## src/rtl/k054000_pkg.sv

```systemverilog
// rtl/k054000_pkg.sv - register offsets, status offset and FSM state encoding
package k054000_pkg;

   // Multi-byte values are stored MSB at the lowest offset
   localparam logic [4:0] OFS_AX     = 5'h00;
   localparam logic [4:0] OFS_AY     = 5'h03;
   localparam logic [4:0] OFS_AW     = 5'h06;
   localparam logic [4:0] OFS_AH     = 5'h07;
   localparam logic [4:0] OFS_BX     = 5'h08;
   localparam logic [4:0] OFS_BY     = 5'h0B;
   localparam logic [4:0] OFS_BW     = 5'h0E;
   localparam logic [4:0] OFS_BH     = 5'h0F;
   localparam logic [4:0] OFS_DX     = 5'h10;
   localparam logic [4:0] OFS_DY     = 5'h11;
   localparam logic [4:0] OFS_LAST   = 5'h11;
   localparam logic [4:0] OFS_STATUS = 5'h18;

   typedef enum logic [1:0] {
      ST_IDLE   = 2'd0,
      ST_EVAL_X = 2'd1,
      ST_EVAL_Y = 2'd2
   } state_t;

endpackage

```

## src/rtl/k054000_seq_if.sv

```systemverilog
// rtl/k054000_seq_if.sv - host register bus between CPU side and the collision sequencer
interface k054000_seq_if;
   logic       nCS;
   logic       nWR;
   logic       nRD;
   logic [4:0] ADDR;
   logic [7:0] DIN;
   logic [7:0] DOUT;

   modport master (output nCS, nWR, nRD, ADDR, DIN, input DOUT);
   modport slave  (input nCS, nWR, nRD, ADDR, DIN, output DOUT);
endinterface

```

## src/rtl/k054000_unit.sv

```systemverilog
// rtl/k054000_unit.sv - single-axis box separation comparator
module k054000_unit (
   input  logic [23:0] i_pos_a,
   input  logic [23:0] i_pos_b,
   input  logic [7:0]  i_size_a,
   input  logic [7:0]  i_size_b,
   input  logic [7:0]  i_delta,
   output logic        o_apart
);

   logic [23:0] w_diff;
   logic [23:0] w_mag;
   logic [8:0]  w_sum;

   // Signed distance wraps modulo 2^24; magnitude is taken on the wrapped value
   assign w_diff  = i_pos_a + {{16{i_delta[7]}}, i_delta} - i_pos_b;
   assign w_mag   = w_diff[23] ? (24'd0 - w_diff) : w_diff;
   assign w_sum   = {1'b0, i_size_a} + {1'b0, i_size_b};
   // Far out of range, or not closer than the combined extent
   assign o_apart = (w_mag > 24'h0001FF) || (w_mag[8:0] >= w_sum);

endmodule

```

## src/rtl/k054000_seq.sv

```systemverilog
// rtl/k054000_seq.sv - register file, evaluation FSM and status read for the collision checker
module k054000_seq
   import k054000_pkg::*;
(
   input  logic                CLK,
   input  logic                nRES,
   k054000_seq_if.slave        bus,
   output logic                BUSY,
   output logic                HIT
);

   logic [23:0] r_ax, r_ay, r_bx, r_by;
   logic [7:0]  r_aw, r_ah, r_bw, r_bh, r_dx, r_dy;
   logic        r_wr_act;
   logic        r_x_apart;
   logic        r_hit;
   state_t      r_state;
   state_t      w_state_nxt;

   logic        w_wr_act;
   logic        w_wr_acc;
   logic        w_start;
   logic [23:0] w_pos_a, w_pos_b;
   logic [7:0]  w_size_a, w_size_b, w_delta;
   logic        w_apart;

   assign w_wr_act = ~bus.nCS & ~bus.nWR;
   assign w_wr_acc = w_wr_act & ~r_wr_act;
   assign w_start  = w_wr_acc && (bus.ADDR <= OFS_LAST);

   // Strobe history so a held write is taken only once
   always_ff @(posedge CLK or negedge nRES) begin
      if (!nRES) r_wr_act <= 1'b0;
      else       r_wr_act <= w_wr_act;
   end

   // Write-only register file
   always_ff @(posedge CLK or negedge nRES) begin
      if (!nRES) begin
         r_ax <= '0; r_ay <= '0; r_bx <= '0; r_by <= '0;
         r_aw <= '0; r_ah <= '0; r_bw <= '0; r_bh <= '0;
         r_dx <= '0; r_dy <= '0;
      end else if (w_wr_acc) begin
         case (bus.ADDR)
            OFS_AX:         r_ax[23:16] <= bus.DIN;
            OFS_AX + 5'd1:  r_ax[15:8]  <= bus.DIN;
            OFS_AX + 5'd2:  r_ax[7:0]   <= bus.DIN;
            OFS_AY:         r_ay[23:16] <= bus.DIN;
            OFS_AY + 5'd1:  r_ay[15:8]  <= bus.DIN;
            OFS_AY + 5'd2:  r_ay[7:0]   <= bus.DIN;
            OFS_AW:         r_aw        <= bus.DIN;
            OFS_AH:         r_ah        <= bus.DIN;
            OFS_BX:         r_bx[23:16] <= bus.DIN;
            OFS_BX + 5'd1:  r_bx[15:8]  <= bus.DIN;
            OFS_BX + 5'd2:  r_bx[7:0]   <= bus.DIN;
            OFS_BY:         r_by[23:16] <= bus.DIN;
            OFS_BY + 5'd1:  r_by[15:8]  <= bus.DIN;
            OFS_BY + 5'd2:  r_by[7:0]   <= bus.DIN;
            OFS_BW:         r_bw        <= bus.DIN;
            OFS_BH:         r_bh        <= bus.DIN;
            OFS_DX:         r_dx        <= bus.DIN;
            OFS_DY:         r_dy        <= bus.DIN;
            default:        ;
         endcase
      end
   end

   // FSM state register
   always_ff @(posedge CLK or negedge nRES) begin
      if (!nRES) r_state <= ST_IDLE;
      else       r_state <= w_state_nxt;
   end

   // Next state: any mapped write restarts the evaluation from the X axis
   always_comb begin
      w_state_nxt = r_state;
      if (w_start) begin
         w_state_nxt = ST_EVAL_X;
      end else begin
         case (r_state)
            ST_IDLE:   w_state_nxt = ST_IDLE;
            ST_EVAL_X: w_state_nxt = ST_EVAL_Y;
            ST_EVAL_Y: w_state_nxt = ST_IDLE;
            default:   w_state_nxt = ST_IDLE;
         endcase
      end
   end

   // Operand mux feeding the shared comparator
   always_comb begin
      w_pos_a  = r_ax;
      w_pos_b  = r_bx;
      w_size_a = r_aw;
      w_size_b = r_bw;
      w_delta  = r_dx;
      if (r_state == ST_EVAL_Y) begin
         w_pos_a  = r_ay;
         w_pos_b  = r_by;
         w_size_a = r_ah;
         w_size_b = r_bh;
         w_delta  = r_dy;
      end
   end

   k054000_unit u_unit (
      .i_pos_a  (w_pos_a),
      .i_pos_b  (w_pos_b),
      .i_size_a (w_size_a),
      .i_size_b (w_size_b),
      .i_delta  (w_delta),
      .o_apart  (w_apart)
   );

   // Result capture; an aborting write suppresses both latches so HIT keeps its old value
   always_ff @(posedge CLK or negedge nRES) begin
      if (!nRES) begin
         r_x_apart <= 1'b1;
         r_hit     <= 1'b0;
      end else if (!w_start) begin
         if (r_state == ST_EVAL_X) r_x_apart <= w_apart;
         if (r_state == ST_EVAL_Y) r_hit     <= ~(r_x_apart | w_apart);
      end
   end

   assign BUSY     = (r_state != ST_IDLE);
   assign HIT      = r_hit;
   assign bus.DOUT = (!bus.nCS && !bus.nRD && bus.ADDR == OFS_STATUS) ?
                     {BUSY, 6'b0, ~r_hit} : 8'h00;

endmodule

```

## src/flat_wrapper.sv

```systemverilog
// flat-port wrapper written by rule: the top's interface ports become plain ports
module k054000_seq_flat import k054000_pkg::*;
  (CLK, nRES, BUSY, HIT, bus_nCS, bus_nWR, bus_nRD, bus_ADDR, bus_DIN, bus_DOUT);
  k054000_seq_if bus_i ();
  input  logic CLK;
  input  logic nRES;
  output logic BUSY;
  output logic HIT;
  input wire logic [$bits(bus_i.nCS)-1:0] bus_nCS;
  input wire logic [$bits(bus_i.nWR)-1:0] bus_nWR;
  input wire logic [$bits(bus_i.nRD)-1:0] bus_nRD;
  input wire logic [$bits(bus_i.ADDR)-1:0] bus_ADDR;
  input wire logic [$bits(bus_i.DIN)-1:0] bus_DIN;
  output wire logic [$bits(bus_i.DOUT)-1:0] bus_DOUT;
  assign bus_i.nCS = bus_nCS;
  assign bus_i.nWR = bus_nWR;
  assign bus_i.nRD = bus_nRD;
  assign bus_i.ADDR = bus_ADDR;
  assign bus_i.DIN = bus_DIN;
  assign bus_DOUT = bus_i.DOUT;
  k054000_seq u_core (.CLK(CLK), .nRES(nRES), .bus(bus_i), .BUSY(BUSY), .HIT(HIT));
endmodule
```

## config.mk

```make
export PLATFORM = asap7
export DESIGN_NAME = k054000_seq_flat
export DESIGN_NICKNAME = d
export VERILOG_FILES = /design/src/rtl/k054000_pkg.sv /design/src/rtl/k054000_seq_if.sv /design/src/rtl/k054000_unit.sv /design/src/rtl/k054000_seq.sv /design/src/flat_wrapper.sv
export SDC_FILE = /design/constraint.sdc
export NUM_CORES = 1
export LEC_CHECK = 0
export BUFFER_PORTS_ARGS = -buffer_cell BUFx2_ASAP7_75t_R
export CAP_MARGIN = 20
export CORE_UTILIZATION = 35
export CORNER = BC
export DETAILED_ROUTE_END_ITERATION = 8
export GPL_ROUTABILITY_DRIVEN = 0
export SYNTH_ARGS = -nofsm -noshare
export SYNTH_HDL_FRONTEND = slang
export SYNTH_SLANG_ARGS = --single-unit
```

## constraint.sdc

```tcl
# times in ps, capacitances in fF
create_clock -name CLK -period 860 [get_ports CLK]
set_input_delay 43 -clock CLK [delete_from_list [all_inputs] [get_ports CLK]]
set_output_delay 43 -clock CLK [all_outputs]
set_load 5 [all_outputs]
```

# Yosys cells after proc, flatten, opt, wreduce, memory -nomap -nowiden
# Cells that the tools add are included.
dict set report word_totals {
  elab_cells 95
  input_bits 18
  out_inout_bits 10
  reg_bits 149
}
dict set report op_classes {
  n_reduce_logical 28
  n_bitwise 9
  n_lt_le_gt_ge 3
  addsub 4
  eq_ne 20
  muxes 9
}
# op count
set op_table {}
lappend op_table {{24-bit two-way mux} 3}
lappend op_table {{5-bit by 4-bit == test with 1-bit output (second input constant)} 8}
lappend op_table {{2-bit AND reduction} 20}
lappend op_table {{8-bit two-way mux} 4}
lappend op_table {{24-bit adder} 1}
lappend op_table {{24-bit by 9-bit > comparator with 1-bit output (second input constant)} 1}
lappend op_table {{1-bit by 24-bit subtractor with 24-bit output (first input constant)} 1}
lappend op_table {{24-bit subtractor} 1}
lappend op_table {{5-bit by 3-bit == test with 1-bit output (second input constant)} 4}
lappend op_table {{5-bit == test (second input constant)} 3}
lappend op_table {{5-bit by 2-bit == test with 1-bit output (second input constant)} 2}
lappend op_table {{8-bit by 8-bit adder with 9-bit output} 1}
lappend op_table {{9-bit >= comparator} 1}
lappend op_table {{1-bit inverter} 6}
lappend op_table {{5-bit by 1-bit == test with 1-bit output (second input constant)} 1}
lappend op_table {{5-bit <= comparator (second input constant)} 1}
lappend op_table {{5-bit logical NOT} 1}
lappend op_table {{2-bit two-way mux} 2}
lappend op_table {{1-bit logical AND} 3}
lappend op_table {{1-bit AND} 2}
lappend op_table {{2-bit by 1-bit == test with 1-bit output (second input constant)} 1}
lappend op_table {{2-bit == test (second input constant)} 1}
lappend op_table {{1-bit logical NOT} 2}
lappend op_table {{2-bit nonzero test} 1}
lappend op_table {{other kinds (2)} 2}

# Logic depth before layout (Yosys ltp)
# Gate-level depths: netlist of the first run.
dict set report depth {
  word_depth 10
  mapped_depth 22
  mapped_depth_nobuf 20
}

# By module
# A second synthesis of the first run with hierarchy kept.
dict set report unflattened {
  cells_unflattened 1129
  hier_area_um2 156.910
}
# mod area_each_um2 cells_each seq_area_each_um2 n_inst
set modules_own_cells {}
lappend modules_own_cells {k054000_seq 113.097 750 56.483 1}
lappend modules_own_cells {k054000_unit 43.813 379 0.000 1}

# Worst setup path after synthesis of the first run
# Ideal clock, no wire load.
dict set report synth_path {
  path_type {reg-to-reg}
  startpoint {register u_core.r_state[1]}
  endpoint {register u_core.r_x_apart}
  period_less_slack_ps 636.1
  setup_time_ps 14.7
  stages_incl_launch_ff 19
  path_buffers 3
  setup_slack_ps 223.9
  arrival_ps 621.4
  required_time_ps 845.3
  path_cell_list {DFFASRHQNx1 BUFx3 OR3x1 BUFx2 NAND2x1 FAx1 XOR2x2 AND4x2 AND2x2 AND2x2 AO211x2 AOI211x1 OR3x1 BUFx3 OA21x2 OAI21x1 AND4x1 AO211x2 OA31x2}
}
dict set report synth_between {
  elab_chain_cells 8
  word_cells_on_any_way 16
  classes_between {add/sub (4); order compare (2); eq/ne (2); mux (6); reduce/logical (2)}
}
# item line_no
set synth_rtl {}
lappend synth_rtl {{from (decl)} k054000_seq.sv:17} ;# state_t r_state;
lappend synth_rtl {{from (signal assigned)} k054000_seq.sv:71} ;# else r_state <= w_state_nxt;
lappend synth_rtl {{2-bit == test} k054000_seq.sv:96} ;# if (r_state == ST_EVAL_Y) begin
lappend synth_rtl {{24-bit two-way mux / 8-bit two-way mux (equally long branches)} k054000_seq.sv:96}
lappend synth_rtl {{24-bit adder} k054000_unit.sv:16} ;# assign w_diff = i_pos_a + {{16{i_delta[7]}}, i_delta} - i_pos_b;
lappend synth_rtl {{24-bit subtractor} k054000_unit.sv:16}
lappend synth_rtl {{1-bit by 24-bit subtractor with 24-bit output} k054000_unit.sv:17} ;# assign w_mag = w_diff[23] ? (24'd0 - w_diff) : w_diff;
lappend synth_rtl {{24-bit two-way mux} k054000_unit.sv:17}
lappend synth_rtl {{24-bit by 9-bit > comparator with 1-bit output / 9-bit >= comparator (equally long branches)} k054000_unit.sv:20} ;# assign o_apart = (w_mag > 24'h0001FF) || (w_mag[8:0] >= w_sum);
lappend synth_rtl {{1-bit logical OR} k054000_unit.sv:20}
lappend synth_rtl {{to (signal assigned)} k054000_seq.sv:120} ;# if (r_state == ST_EVAL_X) r_x_apart <= w_apart;
lappend synth_rtl {{to (decl)} k054000_seq.sv:15} ;# logic r_x_apart;
# Several ways; a longest one is shown, not always the timed one.
# A chain may end at the register's enable or synchronous reset.

# Final worst setup path of the first run
# Same ends and word-level chain as after synthesis.

==> results of run 1 <==
-- timing repair --
item / 4_1_cts / 5_1_grt
hold endpoints to repair: 26 / 0
hold buffers: 6 / 0
setup buffers: 0 / 0
setup endpoints to repair: 0 / 0
-- cell usage in the layout (no fill, tap or decap), types with 6 or more instances in the layout --
master / instances
AND2x2: 52
AND3x1: 96
AND4x1: 14
AND5x1: 12
AO211x2: 6
AO21x1: 171
AO221x1: 10
AOI211x1: 9
AOI21x1: 41
AOI221x1: 7
BUFx16f: 16
BUFx2: 27
BUFx3: 6
DFFASRHQNx1: 149
FAx1: 29
INVx1: 27
MAJx2: 15
NAND2x1: 86
NAND3x1: 7
NOR2x1: 113
OA211x2: 17
OA21x2: 63
OAI21x1: 13
OR2x2: 11
OR3x1: 30
OR4x1: 11
OR5x1: 9
TIEHIx1: 149
TIELOx1: 6
XNOR2x2: 32
XOR2x2: 37
-- worst max path at each step --
stage,start,endpoint,slack (ps),depth (start not counted)
final,u_core.r_state[1]$_DFF_PN0_,u_core.r_x_apart$_DFFE_PN1P_,154,15
after global routing,u_core.r_state[1]$_DFF_PN0_,u_core.r_x_apart$_DFFE_PN1P_,129,15
after CTS,u_core.r_state[1]$_DFF_PN0_,u_core.r_x_apart$_DFFE_PN1P_,151,15
after detailed placement,u_core.r_state[1]$_DFF_PN0_,u_core.r_x_apart$_DFFE_PN1P_,156,15
after global placement,u_core.r_state[1]$_DFF_PN0_,u_core.r_x_apart$_DFFE_PN1P_,165,15
after floorplan,u_core.r_state[1]$_DFF_PN0_,u_core.r_x_apart$_DFFE_PN1P_,224,18
-- cell type report --
type	count	area, µm²	area share [%]
multi-input cells	923	99.7	55.8
flip-flops and latches	149	56.5	31.6
tie cells	155	6.78	3.80
clock buffers	22	6.08	3.41
well taps	158	4.61	2.58
repair buffers	34	2.71	1.52
inverters	29	1.33	0.743
clock inverters	10	0.846	0.474
-- routing by layer --
layer	up-vias	GRT usage (%)	wire [µm]
M7	-	0	0
M1	4205	-	-
M5	0	2.06	72
M2	6745	21.7	1630
M4	46	1.89	325
M6	0	0	0
M3	682	15.2	1780
-- kinds of logic (layout without fill, tap and decap cells) --
logic type | Yosys count | in the layout | synth area share, %
xor gates and xnor gates | 71 | 71 | 6.97
buffers and inverters | 115 | 95 | 4.66
other | 2 | 155 | 0.0534
and+or+nand+nor | 448 | 448 | 25.0
DFF | 149 | 149 | 34.5
AOI/OAI and AO/OA | 359 | 359 | 23.9
adders and majority gates | 45 | 45 | 4.90
-- report_power, final --
part	leakage, nW	total (W)	switching, W	internal (W)
Combinational	77.5	0.00120	0.000617	0.000583
Clock	6.64	0.000333	0.000125	0.000208
Sequential	18.8	0.000330	0.0000346	0.000295
-- through the flow --
step / total power (W) / cells / instance area (µm²) / util, % / hold WS [ps]
after floorplan: 0.00142 / 1342 / 171 / - / 17.2
after global placement: 0.00152 / 1442 / 171 / 37.2 / 47.6
after detailed placement: 0.00153 / 1442 / 171 / 37.2 / 47.5
after CTS: 0.00186 / 1480 / 179 / 38.8 / 4.98
after global routing: 0.00193 / 1480 / 179 / 38.8 / 7.45
final: 0.00186 / 1480 / 179 / 38.8 / 9.11
-- critical path, cell delays in order, from the launching register on --
cell and delay [ps]:
DFFASRHQNx1 68, OR3x1 43, NAND2x1 88, FAx1 148, XOR2x2 50, AND4x1 27, AND2x2 21, NAND2x1 9
NOR2x1 11, AOI211x1 32, NOR3x1 59, OA211x2 37, MAJx2 19, AO221x1 23, AO211x2 24, OA31x2 21
-- sequential cells by signal, summed over array words and instances (netlist names) --
name	cells
u_core.r_ax	24
u_core.r_ay	24
u_core.r_bx	24
u_core.r_by	24
u_core.r_ah	8
u_core.r_aw	8
u_core.r_bh	8
u_core.r_bw	8
u_core.r_dx	8
u_core.r_dy	8
u_core.r_state	2
u_core.HIT	1
u_core.r_wr_act	1
u_core.r_x_apart	1
==> results.yml, run 1 <==
status:
  outcome: "finished, violations left"
  violations: "max-slew violations"
critical_path:
  worstPathMaxFanout: 18
  r2r-end: "u_core.r_x_apart$_DFFE_PN1P_"
  reg2reg_depth: 15
  crit_arrival_ps: 751
  crit_path_end_kind: "register"
  critPathKind: "register to register"
  rrSetupSlack_ps: 154
  r2r_start: "u_core.r_state[1]$_DFF_PN0_"
  startpoint_type: "register"
  cp.required_ps: 905
place:
  dp_hpwl_um: 2690
  port-buffer-count: 21
  place_ws_ps: 156
sta:
  worst_slew_pin_slew_ps: 398
  tns_ps: 0
  maxSlewViolCount: 64
  rsz0062_at_grt: "no"
  slew_headroom_pct: -24.4
  finalHoldViolCount: 0
  fin_ws_ps: 154
  setup_viol: 0
  fin_crit_ps: 706
  fmax_mhz: 1420
  finClkSkew_ps: 8.58
  period_share_pct: 82.1
global_route:
  grt_max_degree: 125
  grt-ovfl-total: 0
  track_usage_pct: 8.30
  grt_pass1_wl_um: 5790
  grt_pass1_vias: 9932
yosys:
  synth_flop_cell: "DFFASRHQNx1"
  netlist_instances: 1189
  ys_seq_area_share_pct: 34.5
  yosysTopAreaCell: "DFFASRHQNx1"
  syn_avg_cell_area_um2: 0.138
  post-synth-top-count-cell: "AO21x1"
  synth.distinct_cells: 46
  ys_ff_latch: 149
  async_flop_share_pct: 100
  ys_top_cells_by_area: "DFFASRHQNx1 (34%), AO21x1 (9.1%), NOR2x1 (6.0%), AND3x1 (5.1%), NAND2x1 (4.6%)"
  synth.cell_area_um2: 164
  synth_top_cell_area_share_pct: 34.5
  synth_common_cells: "AO21x1 (171), DFFASRHQNx1 (149), NOR2x1 (113), AND3x1 (96), NAND2x1 (87)"
  yosysWarnings: 1
clock_tree:
  cts.clk_slew.worst_paths_ps: 10
  clockBufferDepth: 2
  htreeDepth: 4
  cts_resized: 0
  cts_inserted_buffers: 17
  cts_root_buf: "BUFx8"
  cts_tree: "built"
  clk_latency_ps: 66
  cts_sinks: 149
route:
  drtAntennaViolNets: 0
  wirelength_um: 3800
  drt_first_pass_iters: 4
  vias: 11700
  via_per_inst: 7.89
  drc: 0
  wl_per_cell_um: 2.57
  drt_iter0_markers: 346
floorplan:
  initial_utilization_pct: 35.6
  coreArea_um2: 461
  io_pins: 28
  dieArea_um2: 559
  die_w_um: 23.6
  die_y_um: 23.6
  rows: 79
worst_hold_path:
  worst_hold_path_type: "input port to register"
  holdPathEnd: "u_core.r_state[0]$_DFF_PN0_"
  min_from: "bus_ADDR[4]"
  min_path_cells: 2
layout:
  drive_above_1_share_pct: 24.1
  fillers: 2124
  diodes: 0
  num-nets-final: 1356
  area_delta_synth_final_pct: 8.96
power:
  ir_worst_vdd_v: 0.00367
  pwr_density_cell_nw_per_um2: 10400
  cellLeakagePower_nw: 103
job:
  max_cap_violations: 0
Note: power is estimated with default switching activity, not from simulation.
==> run 2, diff against run 1 <==
Clock period 860 ps to 700 ps, I/O delays scaled along.
==> results.yml, run 2 (synthesized netlist as in run 1, its figures left out) <==
global_route:
  grt_use_m3_pct: 15.1
  use_m4_pct: 2.08
  grt-ovfl-total: 0
  busiest_layer: "M2"
  grt_pass1_vias: 9820
  track_usage_pct: 8.16
  grt_pass1_wl_um: 5690
  use_m2_pct: 21.4
  grt_max_degree: 74
clock_tree:
  cts_sinks: 149
  post_cts.repair.setup_buffers: 0
  cts.clk_slew.worst_paths_ps: 10
  clockBufferDepth: 2
  cts_root_buf: "BUFx8"
  clk_latency_ps: 69
  cts_inserted_buffers: 17
  cts_hold_buffers: 8
  cts_tree: "built"
  htreeDepth: 4
  cts_resized: 0
critical_path:
  worstPathMaxFanout: 31
  crit_arrival_ps: 716
  reg2reg_depth: 17
  rrSetupSlack_ps: 26
  crit_path_end_kind: "register"
  startpoint_type: "register"
  cp.required_ps: 742
  critPathKind: "register to register"
worst_hold_path:
  worst_hold_path_type: "input port to register"
  min_path_cells: 2
sta:
  finalHoldViolCount: 0
  tns_ps: 0
  worst_slew_pin_slew_ps: 162
  finClkSkew_ps: 14.7
  rsz0062_at_grt: "no"
  setup_viol: 0
  fmax_mhz: 1480
  fin_crit_ps: 674
  maxSlewViolCount: 0
  slew_headroom_pct: 49.4
  period_share_pct: 96.3
floorplan:
  coreArea_um2: 461
  rows: 79
  initial_utilization_pct: 35.6
  die_w_um: 23.6
  io_pins: 28
  die_y_um: 23.6
  dieArea_um2: 559
route:
  drc: 0
  via_per_inst: 7.89
  vias: 11700
  wirelength_um: 3750
  drt_first_pass_iters: 4
  drt_iter0_markers: 351
  wl_per_cell_um: 2.52
  drtAntennaViolNets: 0
layout:
  final_cell_mix: "AO21x1 (171), DFFASRHQNx1 (149), TIEHIx1 (149)"
  diodes: 0
  area_delta_synth_final_pct: 9.64
  fin_area_um2: 180
  num-nets-final: 1361
  drive_above_1_share_pct: 24.3
  mostFrequentLayoutCell: "AO21x1"
power:
  pwr_density_cell_nw_per_um2: 12800
  ir_worst_vdd_v: 0.00458
  cellLeakagePower_nw: 104
  total_power_w: 0.00231
place:
  port-buffer-count: 21
  dpl_cell_area_um2: 172
  dp_hpwl_um: 2750
job:
  max_cap_violations: 0
status:
  outcome: "complete, no violations"
## run 2: cell types whose count changed in the layout (fill, tap and decap cells not counted), sizes merged
cell	previous run	this run
BUF	56	64
INV	39	35
## run 2: worst max-delay path: stages, from the launching register on
cell and delay, ps:
DFFASRHQNx1 69, INVx4 28, NAND2x2 31, BUFx6f 26, AO21x1 24, FAx1 115, XOR2x2 49, AND4x1 27
AND2x2 21, NAND2x1 9, NOR2x1 11, AOI211x1 33, OR3x1 60, OR4x1 36, OA211x2 32, AND4x1 18
AOI211x1 14, AO31x2 18
## run 2: stage by stage
stage	std cells	hold WS [ps]	util (%)	worst slack (ps)
after floorplan	1342	9.21	-	63.9
after global placement	1442	47.6	37.2	56.6
after detailed placement	1443	47.6	37.3	50.3
after CTS	1482	0.117	39.0	51.7
after global routing	1484	2.47	39.0	16.9
final	1484	5.22	39.0	25.8
## run 2: final cells by class
class	count	area (µm²)
Fill cell	2203	281
Multi-Input combinational cell	923	99.7
Sequential cell	149	56.5
Tie cell	155	6.78
Clock buffer	25	6.72
Tap cell	158	4.61
Timing Repair Buffer	39	3.56
Inverter	29	1.33
Clock inverter	6	0.467
## run 2: metal layers
layer / share of wire (%) / wire, µm
M3: 47 / 1780
M2: 42 / 1570
M6: 0 / 0
M4: 9.1 / 342
M7: 0 / 0
M5: 1.4 / 52
## run 2: power breakdown
part	switching [W]	total [W]	internal [W]
Clock	0.000147	0.000425	0.000278
Sequential	0.0000453	0.000406	0.000361
Combinational	0.000757	0.00147	0.000716
## run 2: worst paths after layout
check / start / end
worst max register to register: u_core.r_state[1]$_DFF_PN0_ / u_core.HIT$_DFFE_PN0P_
worst min register to register: u_core.r_dy[5]$_DFFE_PN0P_ / u_core.r_dy[5]$_DFFE_PN0P_
worst max-delay path: u_core.r_state[1]$_DFF_PN0_ / u_core.HIT$_DFFE_PN0P_
max in group asynchronous: nRES / u_core.r_x_apart$_DFFE_PN1P_
min in group asynchronous: nRES / u_core.r_by[16]$_DFFE_PN0P_
worst min-delay path: bus_DIN[7] / u_core.r_ay[15]$_DFFE_PN0P_
==> run 3, diff against run 2 <==
Settings changed: CELL_PAD_IN_SITES_DETAIL_PLACEMENT set to 2, CELL_PAD_IN_SITES_GLOBAL_PLACEMENT set to 2, CORE_MARGIN set to 1.2, PLACE_DENSITY_LB_ADDON set to 0.15.
==> results.yml, run 3 (synthesized netlist as in run 1, its figures left out) <==
sta:
  finalHoldViolCount: 0
  tns_ps: 0
  hold_slack_ps: 7.38
  finClkSkew_ps: 4.61
  maxSlewViolCount: 0
  rsz0062_at_grt: "no"
  fin_crit_ps: 657
  period_share_pct: 93.9
  worst_slew_pin_slew_ps: 195
  setup_viol: 0
  fmax_mhz: 1520
  slew_headroom_pct: 39.0
place:
  dp_hpwl_um: 3220
  port-buffer-count: 21
clock_tree:
  post_cts.repair.setup_buffers: 0
  cts_tree: "built"
  cts.clk_slew.worst_paths_ps: 11
  cts_sinks: 149
  htreeDepth: 4
  cts_hold_buffers: 8
  cts_inserted_buffers: 17
  clk_latency_ps: 64
  cts_resized: 0
  cts_root_buf: "BUFx8"
  clockBufferDepth: 2
layout:
  final_cell_mix: "AO21x1 (171), DFFASRHQNx1 (149), TIEHIx1 (149)"
  drive_above_1_share_pct: 24.3
  mostFrequentLayoutCell: "AO21x1"
  num-nets-final: 1360
  diodes: 0
  area_delta_synth_final_pct: 9.71
  fillers: 2734
  fin_util_pct: 39.1
route:
  drc: 0
  drt_iter0_markers: 306
  wirelength_um: 4380
  drt_first_pass_iters: 4
  wl_per_cell_um: 2.95
  via_per_inst: 7.89
  drtAntennaViolNets: 0
  vias: 11700
power:
  ir_worst_vdd_v: 0.00452
  total_power_w: 0.00234
  pwr_density_cell_nw_per_um2: 13000
  cellLeakagePower_nw: 104
worst_hold_path:
  worst_hold_path_type: "input port to asynchronous set/reset pin"
global_route:
  track_usage_pct: 9.15
  grt-ovfl-total: 0
  grt_max_degree: 81
  grt_pass1_wl_um: 6520
  grt_pass1_vias: 10700
floorplan:
  initial_utilization_pct: 35.7
  rows: 79
  dieArea_um2: 578
  coreArea_um2: 460
  die_w_um: 24.0
  io_pins: 28
  die_y_um: 24.0
critical_path:
  cpPeakStageDelay_ps: 107
  crit_path_end_kind: "register"
  crit_slowest_cell: "FAx1"
  worstPathMaxFanout: 35
  crit_top_cell: "OA211x2"
  cp.required_ps: 756
  critPathBufInv: 3
  path_cells: "INVx4 -> BUFx3 -> AND3x1 -> AO21x1 -> FAx1 -> FAx1 -> INVx1 -> OA211x2 -> OA211x2 -> OA211x2 -> AO21x1 -> XOR2x2 -> OR3x1 -> OR5x1 -> OA211x2 -> AO221x1 -> OR5x1 -> OA31x2"
  startpoint_type: "register"
  crit_start: "u_core.r_state[1]$_DFF_PN0_"
  critPathKind: "register to register"
  crit_arrival_ps: 714
  r2r_start: "u_core.r_state[1]$_DFF_PN0_"
  cpLargestDelayFamily: "compound AO/OA/AOI/OAI gates"
job:
  max_cap_violations: 0
status:
  outcome: "complete, no violations"
-- run 3: report_power, final --
group          total (W)  internal, W  switching [W]
Combinational    0.00150     0.000717       0.000788
Sequential      0.000406     0.000361      0.0000446
Clock           0.000428     0.000266       0.000162
-- run 3: worst paths after layout --
kind                                           endpoint  slack [ps]  cells after the start
max in group asynchronous   u_core.r_by[13]$_DFFE_PN0P_         617                      4
min in group CLK             u_core.r_dy[0]$_DFFE_PN0P_          10                      2
max                        u_core.r_x_apart$_DFFE_PN1P_          43                     18
max reg2reg                u_core.r_x_apart$_DFFE_PN1P_          43                     18
min reg2reg                  u_core.r_dy[6]$_DFFE_PN0P_          48                      2
min                          u_core.r_ay[1]$_DFFE_PN0P_           7                      4
-- run 3: final cells by class --
cell class	count	area (µm²)	share of cell area (%)
Timing Repair Buffer	38	3.38	1.88
Tap cell	158	4.61	2.56
Tie cell	155	6.78	3.77
Sequential cell	149	56.5	31.4
Clock buffer	22	6.25	3.48
Inverter	29	1.33	0.738
Clock inverter	10	1.22	0.681
Multi-Input combinational cell	923	99.7	55.5
-- run 3: tightest hold or removal path, cell delays in order --
cell and delay, ps:
BUFx2 10, BUFx2 11, BUFx3 15, BUFx6f 25
-- run 3: layer usage --
layer,wire [µm],GRT usage [%],up-vias
M7,0,0,-
M6,0,0,0
M5,58,1.69,0
M4,297,2.48,44
M3,2100,17.8,466
M2,1930,22.8,6982
M1,-,-,4214
-- run 3: through the flow --
stage	instances	area, µm²	setup slack [ps]
floorplan	1342	171	63.9
global placement	1443	171	57.0
detailed placement	1444	172	52.4
CTS	1484	180	50.5
global route	1484	180	23.7
finish	1484	180	42.8
